<file path="config.mk">
export PLATFORM = asap7
export DESIGN_NAME = keypad_sequencer_flat
export DESIGN_NICKNAME = d
export VERILOG_FILES = /design/src/rtl/keypad_sequencer_if.sv /design/src/rtl/keypad_sequencer.sv /design/src/flat_wrapper.sv
export SDC_FILE = /design/constraint.sdc
export NUM_CORES = 1
export LEC_CHECK = 0
export ABC_AREA = 1
export BUFFER_PORTS_ARGS = -buffer_cell BUFx3_ASAP7_75t_R
export CAP_MARGIN = 0
export CELL_PAD_IN_SITES_DETAIL_PLACEMENT = 1
export CELL_PAD_IN_SITES_GLOBAL_PLACEMENT = 1
export CORE_MARGIN = 2
export CORE_UTILIZATION = 40
export CORNER = BC
export DETAILED_ROUTE_END_ITERATION = 10
export PLACE_DENSITY_LB_ADDON = 0.25
export REMOVE_ABC_BUFFERS = 1
export SETUP_SLACK_MARGIN = 10.0
export SYNTH_ARGS = -nofsm -noshare
export SYNTH_HDL_FRONTEND = slang
export SYNTH_SLANG_ARGS = --single-unit
</file>
<file path="constraint.sdc">
# times in ps, capacitances in fF
create_clock -name clk -period 510 [get_ports clk]
set_clock_uncertainty 15 [all_clocks]
set_input_delay 25.5 -clock clk [delete_from_list [all_inputs] [get_ports clk]]
set_output_delay 25.5 -clock clk [all_outputs]
set_load 2 [all_outputs]
</file>
<file path="src/rtl/keypad_sequencer_if.sv">
// rtl/keypad_sequencer_if.sv - key press handshake between keypad source and keypad_sequencer
interface keypad_sequencer_if;
  logic       key_valid;
  logic [3:0] key_code;
  logic       key_ready;

  modport master (output key_valid, output key_code, input key_ready);
  modport slave  (input key_valid, input key_code, output key_ready);
endinterface

</file>
<file path="src/rtl/keypad_sequencer.sv">
// rtl/keypad_sequencer.sv - buffers keypad digits and replays them as one-hot groups on ENTER
// Optional inactivity timeout enabled by defining KEYPAD_TIMEOUT_EN.
module keypad_sequencer #(
  parameter int NUM_PARTS       = 3,
  parameter int DIGITS_PER_PART = 4,
  parameter int IDLE_DIGIT      = 0,
  parameter int TIMEOUT_CYCLES  = 1000
) (
  input  logic                  clk,
  input  logic                  rst_n,
  keypad_sequencer_if.slave     key_if,
  output logic [3:0][9:0]       digits_o,
  output logic                  burst_active_o,
  output logic [3:0]            entry_count_o,
  output logic                  err_o
);

  localparam int NUM_SLOTS = NUM_PARTS * DIGITS_PER_PART;
  localparam int PW        = (NUM_PARTS > 1) ? $clog2(NUM_PARTS) : 1;

  localparam logic [0:0] ST_COLLECT = 1'b0;
  localparam logic [0:0] ST_BURST   = 1'b1;

  localparam logic [3:0]    FULL        = 4'(NUM_SLOTS);
  localparam logic [3:0]    KEY_MAX_DIG = 4'd9;
  localparam logic [3:0]    KEY_CLEAR   = 4'd10;
  localparam logic [3:0]    KEY_ENTER   = 4'd11;
  localparam logic [9:0]    IDLE_ONEHOT = 10'(1) << IDLE_DIGIT;
  localparam logic [PW-1:0] LAST_PART   = PW'(NUM_PARTS - 1);

  logic [0:0]                 state_q, state_d;
  logic [PW-1:0]              part_q, part_d;
  logic [3:0]                 count_q, count_d;
  logic                       err_q, err_d;
  logic [3:0][9:0]            digits_q, digits_d;
  logic [NUM_SLOTS-1:0][3:0]  slot_q;
  logic                       slot_we;
  logic                       accept;
  logic                       timeout_hit;

  assign accept = key_if.key_valid && (state_q == ST_COLLECT);

  // First key of a part lands on lane 3 (thousands), fourth on lane 0.
  function automatic logic [3:0][9:0] part_lanes(input logic [PW-1:0] p);
    logic [3:0][9:0] lanes;
    logic [3:0]      idx;
    for (int l = 0; l < 4; l++) begin
      idx      = 4'(int'(p) * DIGITS_PER_PART + (3 - l));
      lanes[l] = 10'(1) << slot_q[idx];
    end
    return lanes;
  endfunction

`ifdef KEYPAD_TIMEOUT_EN
  logic [31:0] idle_cnt_q;

  assign timeout_hit = (state_q == ST_COLLECT) && !accept &&
                       (count_q != 4'd0) && (count_q != FULL) &&
                       (idle_cnt_q == 32'(TIMEOUT_CYCLES - 1));

  always_ff @(posedge clk or negedge rst_n) begin
    if (!rst_n) begin
      idle_cnt_q <= '0;
    end else if ((state_q != ST_COLLECT) || accept || timeout_hit ||
                 (count_q == 4'd0) || (count_q == FULL)) begin
      idle_cnt_q <= '0;
    end else begin
      idle_cnt_q <= idle_cnt_q + 32'd1;
    end
  end
`else
  // Partial entries are held forever; this comparison is constant false.
  assign timeout_hit = (TIMEOUT_CYCLES < 0);
`endif

  always_comb begin
    state_d  = state_q;
    part_d   = part_q;
    count_d  = count_q;
    err_d    = 1'b0;
    digits_d = digits_q;
    slot_we  = 1'b0;
    case (state_q)
      ST_COLLECT: begin
        if (accept) begin
          if (key_if.key_code <= KEY_MAX_DIG) begin
            if (count_q < FULL) begin
              slot_we = 1'b1;
              count_d = count_q + 4'd1;
            end else begin
              err_d = 1'b1;
            end
          end else if (key_if.key_code == KEY_CLEAR) begin
            count_d = 4'd0;
          end else if (key_if.key_code == KEY_ENTER) begin
            if (count_q == FULL) begin
              state_d  = ST_BURST;
              part_d   = '0;
              digits_d = part_lanes('0);
            end else begin
              err_d   = 1'b1;
              count_d = 4'd0;
            end
          end else begin
            err_d = 1'b1;
          end
        end else if (timeout_hit) begin
          err_d   = 1'b1;
          count_d = 4'd0;
        end
      end
      default: begin
        if (part_q == LAST_PART) begin
          state_d  = ST_COLLECT;
          part_d   = '0;
          count_d  = 4'd0;
          digits_d = {4{IDLE_ONEHOT}};
        end else begin
          part_d   = part_q + 1'b1;
          digits_d = part_lanes(part_q + 1'b1);
        end
      end
    endcase
  end

  always_ff @(posedge clk or negedge rst_n) begin
    if (!rst_n) begin
      state_q  <= ST_COLLECT;
      part_q   <= '0;
      count_q  <= 4'd0;
      err_q    <= 1'b0;
      digits_q <= {4{IDLE_ONEHOT}};
    end else begin
      state_q  <= state_d;
      part_q   <= part_d;
      count_q  <= count_d;
      err_q    <= err_d;
      digits_q <= digits_d;
    end
  end

  // Slots survive reset and CLEAR; entry count alone decides which are valid.
  always_ff @(posedge clk) begin
    if (slot_we) begin
      slot_q[count_q] <= key_if.key_code;
    end
  end

  assign key_if.key_ready = (state_q == ST_COLLECT);
  assign burst_active_o   = (state_q == ST_BURST);
  assign entry_count_o    = count_q;
  assign err_o            = err_q;
  assign digits_o         = digits_q;

endmodule
</file>
<file path="src/flat_wrapper.sv">
// flat-port wrapper written by rule: the top's interface ports become plain ports
module keypad_sequencer_flat 
#(
  parameter int NUM_PARTS       = 3,
  parameter int DIGITS_PER_PART = 4,
  parameter int IDLE_DIGIT      = 0,
  parameter int TIMEOUT_CYCLES  = 1000
)
  (clk, rst_n, digits_o, burst_active_o, entry_count_o, err_o, key_if_key_valid, key_if_key_code, key_if_key_ready);
  keypad_sequencer_if key_if_i ();
  input  logic clk;
  input  logic rst_n;
  output logic [3:0][9:0] digits_o;
  output logic burst_active_o;
  output logic [3:0] entry_count_o;
  output logic err_o;
  input wire logic [$bits(key_if_i.key_valid)-1:0] key_if_key_valid;
  input wire logic [$bits(key_if_i.key_code)-1:0] key_if_key_code;
  output wire logic [$bits(key_if_i.key_ready)-1:0] key_if_key_ready;
  assign key_if_i.key_valid = key_if_key_valid;
  assign key_if_i.key_code = key_if_key_code;
  assign key_if_key_ready = key_if_i.key_ready;
  keypad_sequencer #(.NUM_PARTS(NUM_PARTS), .DIGITS_PER_PART(DIGITS_PER_PART), .IDLE_DIGIT(IDLE_DIGIT), .TIMEOUT_CYCLES(TIMEOUT_CYCLES)) u_core (.clk(clk), .rst_n(rst_n), .key_if(key_if_i), .digits_o(digits_o), .burst_active_o(burst_active_o), .entry_count_o(entry_count_o), .err_o(err_o));
endmodule
</file>
==> results of run 1 <==
==> worst min-delay path: cells and delay by family <==
family | cells | cell delay, ps
buffers and inverters | 5 | 63
==> metal layers <==
layer / wire length, um / track usage, % / part of all wire [%] / up-vias
M1: - / - / - / 2507
M7: 0 / 0 / 0 / -
M6: 0 / 0 / 0 / 0
M3: 999 / 13.79 / 50 / 178
M5: 45 / 1.681 / 2.3 / 0
M2: 852 / 15.60 / 43 / 3576
M4: 97 / 1.434 / 4.9 / 44
==> cell usage after synthesis (all sizes together) <==
cell type	number
NAND2	122
NOR2	104
INV	99
AOI21	96
OAI21	65
DFFASRHQN	48
DFFHQN	48
AND3	47
BUF	31
AO21	21
NAND3	17
AND2	10
AND4	6
OA21	6
NOR3	4
AND5	3
AOI22	2
OAI22	2
OR2	1
OR3	1
TIEHI	1
XOR2	1
==> stage by stage <==
| step | utilization, % | TNS (ps) | hold WS [ps] | cells | setup slack, ps |
|---|---|---|---|---|---|
| global route | 45.87 | 0 | 1.083 | 946 | 155.0 |
| CTS | 45.87 | 0 | 0.2336 | 946 | 173.2 |
| global placement | 44.32 | 0 | 28.77 | 916 | 181.1 |
| floorplan | - | -1168 | -15.29 | 751 | -38.10 |
| finish | 45.87 | 0 | 2.045 | 946 | 169.1 |
| detailed placement | 44.32 | 0 | 28.78 | 916 | 177.0 |
==> kinds of logic after synthesis <==
logic type	count (synthesis)	share of synthesized area (%)
other	1	0.04760
DFF	96	35.03
buffers and inverters	130	8.012
AOI/OAI and AO/OA	192	23.75
and+or+nand+nor	315	32.98
xor gates and xnor gates	1	0.1745
==> where the power goes <==
| group | switching [mW] | leakage [nW] | total [mW] | internal, mW |
|---|---|---|---|---|
| Clock | 0.106 | 1.93 | 0.210 | 0.104 |
| Sequential | 0.0685 | 12.1 | 0.389 | 0.320 |
| Combinational | 0.248 | 45.0 | 0.396 | 0.148 |
| Total | 0.423 | 59.0 | 0.995 | 0.572 |
==> layout make-up <==
type                    count  area [um^2]  share of cell area (%)
flip-flops and latches     96        32.19                   31.37
clock inverters             3       0.5103                  0.4972
multi-input cells         508        52.30                   50.96
clock buffers              13        1.939                   1.889
tie cells                  48        2.100                   2.046
repair buffers             69        5.890                   5.739
inverters                  99        4.491                   4.376
well taps                 110        3.208                   3.125
==> final timing paths <==
kind                                    start                  end  cells past startpoint
setup reg to reg             u_core.part_q[0]  u_core.digits_o[14]                      7
hold reg to reg             u_core.slot_q[34]    u_core.slot_q[34]                      2
setup / recovery             u_core.part_q[0]  u_core.digits_o[14]                      7
max in group asynchronous               rst_n  u_core.digits_o[13]                      5
min in group clk           key_if_key_code[0]         u_core.err_o                      5
hold / removal                          rst_n   u_core.digits_o[0]                      5
==> registers in the layout, summed over array words and instances, names as in the netlist <==
register               count
u_core.err_o               1
u_core.slot_q             48
u_core.burst_active_o      1
u_core.entry_count_o       4
u_core.digits_o           40
u_core.part_q              2
==> repair_timing <==
action / 4_1_cts / 5_1_grt
hold endpoints to repair: 51 / 0
hold buffers: 14 / 0
endpoints found under the setup margin: 0 / 0
setup buffers: 0 / 0
==> flow_metrics.env, run 1 <==
export IMPL_layout_area_overhead_vs_synth_pct=11.68
export IMPL_crit_family="simple AND/OR/NAND/NOR gates"
export IMPL_grt_overflow=0
export IMPL_coreArea_um2=223.7
export IMPL_grt_use_total_pct=6.717
export IMPL_min_path_type="input port to asynchronous set/reset pin"
export IMPL_dieHeight_um=19.16
export IMPL_cp_num_buf_inv=1
export IMPL_leakage_nw=58.96
export IMPL_critPathCaptureType="flip-flop"
export IMPL_critPathSlowestCell="DFFASRHQNx1"
export IMPL_fin_area_um2=102.6
export IMPL_ir_drop_mv=2.394
export IMPL_first_iter_violations=85
export IMPL_cap_violations=0
export IMPL_startpoint_type="flip-flop"
export IMPL_path_max_fanout=22
export IMPL_synth_seq_area_share_pct=35.03
export IMPL_io_pins=54
export IMPL_crit_type="flip-flop to flip-flop"
export IMPL_wirelength_um=1995
export IMPL_total_power_uw=995.1
export IMPL_die_area_um2=367.0
export IMPL_rows=55
export IMPL_report_final_slew_viol_count=0
export IMPL_crit_chain="INVx3, NOR2x1, NOR2x2, NAND3x1, NOR2x1, NAND2x1, AOI21x1"
export IMPL_finalSetupViolCount=0
export IMPL_crit_arrival_ps=371
export IMPL_ant_nets=0
export IMPL_grt_max_degree=69
export IMPL_synth_area_top_cells="DFFASRHQNx1 20%, DFFHQNx1 15%, AOI21x1 12%"
export IMPL_yosysTopAreaCellShare_pct=19.80
export IMPL_drive_gt1_share_pct=15.07
export IMPL_clk_latency_ps=51
export IMPL_fin_nets=838
export IMPL_io_buffers=53
export IMPL_power_density_nw_per_um2=9696
export IMPL_cts_max_level=3
export IMPL_cts_resized=0
export IMPL_cp_common_cell="NOR2x1"
export IMPL_path_clk_slew_ps=24
export IMPL_clk_path_buf_depth=2
export IMPL_synth_cell_type_count=33
export IMPL_post_dp_hpwl_um=1434
export IMPL_critical_path_max_stage_delay_ps=105
export IMPL_synth_area_um2=91.90
export IMPL_fin_crit_sh_pct=66.84
export IMPL_remaining_drc_errors=0
export IMPL_synth_area_per_cell_um2=0.1250
export IMPL_synth_seq_cells=96
export IMPL_via_per_inst=6.665
export IMPL_min_period_ps=340.9
export IMPL_dr_pass1_iters=2
export IMPL_fillers=1504
export IMPL_yosys_warnings=1
export IMPL_root_buffer="BUFx4"
export IMPL_rsz0062_at_grt="false"
export IMPL_vias=6305
export IMPL_synthCells=735
export IMPL_antenna_cells=0
export IMPL_die_x_um=19.16
export IMPL_grt_pass1_vias=6148
export IMPL_mostFrequentLayoutCell="NAND2x1"
export IMPL_cts_made_buffers=9
export IMPL_reg2reg_slack_ps=169
export IMPL_wl_per_cell_um=2.109
export IMPL_final_hold_viol_count=0
export IMPL_run_status="completed"
export IMPL_gp_congestion=0.5625
export IMPL_grt_pass1_wl_um=3203
export IMPL_fmax_mhz=2934
export IMPL_worstMarginPinSlew_ps=193.7
export IMPL_clock_sinks=96
export IMPL_final_cell_mix="111 x NAND2x1, 99 x NOR2x1, 96 x AOI21x1, 93 x INVx1, 65 x OAI21x1"
export IMPL_place_area_um2=99.16
export IMPL_start_util_pct=41.08
export IMPL_yosys_area_top_type="DFFASRHQNx1"
export IMPL_timing_slew_headroom_pct=39.48
export IMPL_cp_required_ps=540
export IMPL_cts_tree="done"
No activity file was read; power rests on OpenSTA's default activity.
==> run 2: changes to the inputs <==
==> constraint.sdc (replaced) <==
# times in ps, capacitances in fF
create_clock -name clk -period 310 [get_ports clk]
set_clock_uncertainty 15 [all_clocks]
set_input_delay 15.5 -clock clk [delete_from_list [all_inputs] [get_ports clk]]
set_output_delay 15.5 -clock clk [all_outputs]
set_load 2 [all_outputs]
==> run 2 against run 1 <==
Sequential cell count did not move. Register-to-register slack got worse by 130 ps. Wire length increased by 0.95%. Cell area up 0.53%. Count of clock-buffer cells in the layout up 2. Non-clock buffer count increased by 15. Sequential power grew 64%. Utilization rose by 0.24 points. Critical endpoint is now u_core.digits_o[13]. Largest cell class unchanged.
==> flow_metrics.env, run 2 (synthesis gave the netlist of run 1 again) <==
export IMPL_cts_resized=0
export IMPL_worstMarginPinSlew_ps=164.4
export IMPL_mostFrequentLayoutCell="NAND2x1"
export IMPL_cap_violations=0
export IMPL_fmax_mhz=3634
export IMPL_largest_reg_flops=48
export IMPL_io_pins=54
export IMPL_startpoint_type="flip-flop"
export IMPL_dieHeight_um=19.16
export IMPL_root_buffer="BUFx4"
export IMPL_top_register="u_core.slot_q"
export IMPL_io_buffers=53
export IMPL_path_clk_slew_ps=20
export IMPL_ant_nets=0
export IMPL_path_max_fanout=22
export IMPL_critPathCaptureType="flip-flop"
export IMPL_clk_path_buf_depth=2
export IMPL_grt_util_m4_pct=1.826
export IMPL_start_util_pct=41.08
export IMPL_clk_latency_ps=49
export IMPL_finalSetupViolCount=0
export IMPL_crit_arrival_ps=296
export IMPL_vias=6462
export IMPL_total_power_mw=1.570
export IMPL_cp_required_ps=331
export IMPL_via_per_inst=6.731
export IMPL_layout_cells_non_filler=960
export IMPL_layout_area_overhead_vs_synth_pct=12.26
export IMPL_run_status="completed"
export IMPL_final_hold_viol_count=0
export IMPL_power_density_nw_per_um2=15220
export IMPL_cts_max_level=3
export IMPL_dpl_cell_count=924
export IMPL_drive_gt1_share_pct=16.47
export IMPL_die_area_um2=367.0
export IMPL_timing_slew_headroom_pct=48.61
export IMPL_grt_use_m2_pct=15.77
export IMPL_cts_made_buffers=9
export IMPL_grt_overflow=0
export IMPL_wl_m3_um=1008
export IMPL_grt_use_total_pct=6.823
export IMPL_grt_pass1_wl_um=3258
export IMPL_leakage_nw=59.90
export IMPL_antenna_cells=0
export IMPL_wl_per_cell_um=2.098
export IMPL_wl_m4_um=130
export IMPL_min_period_ps=275.1
export IMPL_final_cell_mix="111 x NAND2x1, 99 x NOR2x1, 96 x AOI21x1, 93 x INVx1, 65 x OAI21x1"
export IMPL_grt_pass1_vias=6295
export IMPL_wirelength_um=2014
export IMPL_clock_sinks=96
export IMPL_rsz0062_at_grt="false"
export IMPL_rows=55
export IMPL_fin_nets=853
export IMPL_wl_m2_um=815
export IMPL_post_dp_hpwl_um=1456
export IMPL_remaining_drc_errors=0
export IMPL_dr_pass1_iters=4
export IMPL_report_final_slew_viol_count=0
export IMPL_cts_tree="done"
export IMPL_min_path_type="input port to flip-flop"
export IMPL_coreArea_um2=223.7
export IMPL_first_iter_violations=135
export IMPL_crit_type="flip-flop to flip-flop"
export IMPL_fin_crit_sh_pct=88.76
export IMPL_die_x_um=19.16
export IMPL_grt_most_used_layer="M2"
export IMPL_grt_max_degree=55
export IMPL_gp_congestion=0.5761
export IMPL_grt_use_m3_pct=13.75
export IMPL_ir_drop_mv=3.463
## run 2: report_power, final
group / switching [mW] / leakage (nW) / total [mW] / internal, mW
logic: 0.414 / 46.6 / 0.660 / 0.246
registers: 0.111 / 12.1 / 0.638 / 0.527
clock network: 0.153 / 1.22 / 0.272 / 0.119
total: 0.678 / 59.9 / 1.57 / 0.892
## run 2: repair_timing
item,in CTS,in global routing
setup buffers,0,0
endpoints found under the hold margin,81,0
hold buffers,21,0
## run 2: final timing paths
check	slack [ps]	startpoint	endpoint	depth (start not counted)
setup reg to reg	35	u_core.part_q[0]	u_core.digits_o[13]	8
min in group asynchronous	12	rst_n	u_core.digits_o[10]	7
hold / removal	5	key_if_key_code[3]	u_core.slot_q[3]	5
setup / recovery	35	u_core.part_q[0]	u_core.digits_o[13]	8
hold reg to reg	30	u_core.slot_q[18]	u_core.slot_q[18]	2
max in group asynchronous	169	rst_n	u_core.digits_o[20]	7
## run 2: routing by layer
layer  up-vias  part of all wire (%)
M7           -                     0
M6           0                     0
M5           0                   2.9
M4          57                   6.5
M3         216                    50
M2        3653                    40
M1        2536                     -
## run 2: cell type report
type                    count  area [um^2]
clock buffers              15        1.604
fillers                  1521        120.6
flip-flops and latches     96        32.19
inverters                  99        4.491
repair buffers             84        7.275
tie cells                  48        2.100
multi-input cells         508        52.30
well taps                 110        3.208
## run 2: worst max-delay path: stages (launching register included)
cell	delay, ps
DFFASRHQNx1	69
INVx3	42
NAND2x2	39
NOR2x1	15
AOI21x1	22
INVx1	16
NOR2x1	18
NAND2x1	10
AOI21x1	10
## run 2: stage by stage
stage               TNS [ps]  setup WS [ps]  instance area, um^2  util [%]  hold slack (ps)
floorplan             -15154         -238.1                91.08         -           -25.29
finish                     0          34.86                103.2     46.11            4.895
global route               0          25.59                103.2     46.11            3.499
CTS                        0          36.58                103.2     46.11            2.423
detailed placement         0          39.50                100.0     44.71            18.82
global placement           0          43.95                100.0     44.71            18.70
==> run 3: changes to the inputs <==
--- a/config.mk
+++ b/config.mk
@@ -10,10 +10,12 @@
 export CAP_MARGIN = 0
 export CELL_PAD_IN_SITES_DETAIL_PLACEMENT = 1
 export CELL_PAD_IN_SITES_GLOBAL_PLACEMENT = 1
+export CORE_ASPECT_RATIO = 0.5
 export CORE_MARGIN = 2
-export CORE_UTILIZATION = 40
+export CORE_UTILIZATION = 44
 export CORNER = BC
 export DETAILED_ROUTE_END_ITERATION = 10
+export HOLD_SLACK_MARGIN = 15.0
 export PLACE_DENSITY_LB_ADDON = 0.25
 export REMOVE_ABC_BUFFERS = 1
 export SETUP_SLACK_MARGIN = 10.0
==> run 3 against run 2 <==
Hold slack gained 10 ps. Die area is 5.3% lower. Critical endpoint is now burst_active_o. Wire length up 0.94%. Critical path type is now flip-flop to primary output. Non-clock buffer count is 7 higher. Maximum frequency up 6.3%.
==> flow_metrics.env, run 3 (synthesis gave the netlist of run 1 again) <==
export IMPL_top_register="u_core.slot_q"
export IMPL_antenna_cells=0
export IMPL_coreArea_um2=203.4
export IMPL_io_pins=54
export IMPL_clk_path_buf_depth=2
export IMPL_wl_m2_um=928
export IMPL_min_period_ps=258.8
export IMPL_grt_overflow=0
export IMPL_layout_cells_non_filler=932
export IMPL_timing_slew_headroom_pct=42.94
export IMPL_die_x_um=24.44
export IMPL_cts_resized=0
export IMPL_cap_violations=0
export IMPL_wl_per_cell_um=2.181
export IMPL_grt_pass1_vias=6120
export IMPL_crit_type="flip-flop to primary output"
export IMPL_postCtsSetupRepairBufs=0
export IMPL_rows=37
export IMPL_fin_crit_sh_pct=83.47
export IMPL_dieHeight_um=14.22
export IMPL_leakage_nw=61.15
export IMPL_first_iter_violations=126
export IMPL_hold_buffers=24
export IMPL_gp_congestion=0.5547
export IMPL_clock_sinks=96
export IMPL_grt_pass1_wl_um=3273
export IMPL_io_buffers=53
export IMPL_tns_ps=0
export IMPL_total_power_mw=1.665
export IMPL_grt_use_total_pct=7.403
export IMPL_crit_arrival_ps=228
export IMPL_path_clk_slew_ps=21
export IMPL_setup_ws_ps=51.24
export IMPL_worstMarginPinSlew_ps=182.6
export IMPL_final_hold_viol_count=0
export IMPL_final_cell_mix="111 x NAND2x1, 99 x NOR2x1, 96 x AOI21x1, 93 x INVx1"
export IMPL_fillers=1456
export IMPL_wirelength_um=2033
export IMPL_mostFrequentLayoutCell="NAND2x1"
export IMPL_start_util_pct=45.19
export IMPL_run_status="completed"
export IMPL_layout_area_overhead_vs_synth_pct=12.52
export IMPL_reg2reg_slack_ps=62
export IMPL_clk_latency_ps=51
export IMPL_min_path_type="input port to asynchronous set/reset pin"
export IMPL_cts_max_level=3
export IMPL_largest_reg_flops=48
export IMPL_startpoint_type="flip-flop"
export IMPL_drive_gt1_share_pct=17.25
export IMPL_pre_cts_slack_ps=68.65
export IMPL_vias=6466
export IMPL_grt_max_degree=49
export IMPL_via_per_inst=6.938
export IMPL_power_density_nw_per_um2=16100
export IMPL_fin_nets=860
export IMPL_post_dp_hpwl_um=1536
export IMPL_regArea_um2=32.19
export IMPL_root_buffer="BUFx4"
export IMPL_dr_pass1_iters=4
export IMPL_rsz0062_at_grt="false"
export IMPL_report_final_slew_viol_count=0
export IMPL_dpl_cell_count=892
export IMPL_path_max_fanout=41
export IMPL_ir_drop_mv=5.624
export IMPL_critPathCaptureType="primary output"
export IMPL_multiInputGateArea_um2=52.30
export IMPL_finalSetupViolCount=0
export IMPL_ant_nets=0
export IMPL_wl_m4_um=153
export IMPL_cp_required_ps=280
export IMPL_timing_hold_ws_ps=15.14
export IMPL_cts_tree="done"
export IMPL_wl_m3_um=913
export IMPL_die_area_um2=347.5
export IMPL_remaining_drc_errors=0
export IMPL_fmax_mhz=3865
export IMPL_cts_made_buffers=9
==> run 3: critical path, stage by stage, from the launching register on <==
cell and delay, ps:
DFFASRHQNx1 50, BUFx6f 28, BUFx3 42, INVx1 20, BUFx3 17
==> run 3: per-stage QoR <==
| stage | area (um^2) | util, % |
|---|---|---|
| after floorplan | 91.08 | - |
| after global placement | 99.22 | 48.78 |
| after detailed placement | 99.22 | 48.78 |
| after CTS | 103.4 | 50.84 |
| after global routing | 103.4 | 50.84 |
| final | 103.4 | 50.84 |
==> run 3: final timing paths <==
path | to | start | depth (start not counted)
worst max-delay path | burst_active_o | u_core.burst_active_o | 4
worst min-delay path | u_core.digits_o[7] | rst_n | 4
worst max register to register | u_core.digits_o[3] | u_core.part_q[0] | 8
worst min register to register | u_core.slot_q[25] | u_core.slot_q[25] | 2
max in group asynchronous | u_core.digits_o[10] | rst_n | 4
min in group clk | u_core.err_o | key_if_key_code[0] | 7
==> run 3: layer usage <==
metal	vias to the layer above	GRT usage [%]	part of all wire [%]
M4	43	2.345	7.5
M6	0	0	0
M5	0	1.344	1.9
M1	2551	-	-
M7	-	0	0
M2	3627	18.82	46
M3	245	13.59	45
==> run 3: area by class of cell <==
type | count | share of cell area, %
clock buffer | 15 | 2.256
clock inverter | 1 | 0.09870
tap | 74 | 2.087
multi-input combinational | 508 | 50.58
inverter | 99 | 4.343
tie | 48 | 2.030
sequential | 96 | 31.13
timing repair buffer | 91 | 7.473
==> run 3: power by group <==
part / switching (mW) / total, mW / internal, mW / leakage [nW]
Combinational: 0.415 / 0.661 / 0.246 / 46.9
Sequential: 0.110 / 0.637 / 0.527 / 12.1
Clock: 0.168 / 0.367 / 0.199 / 2.13
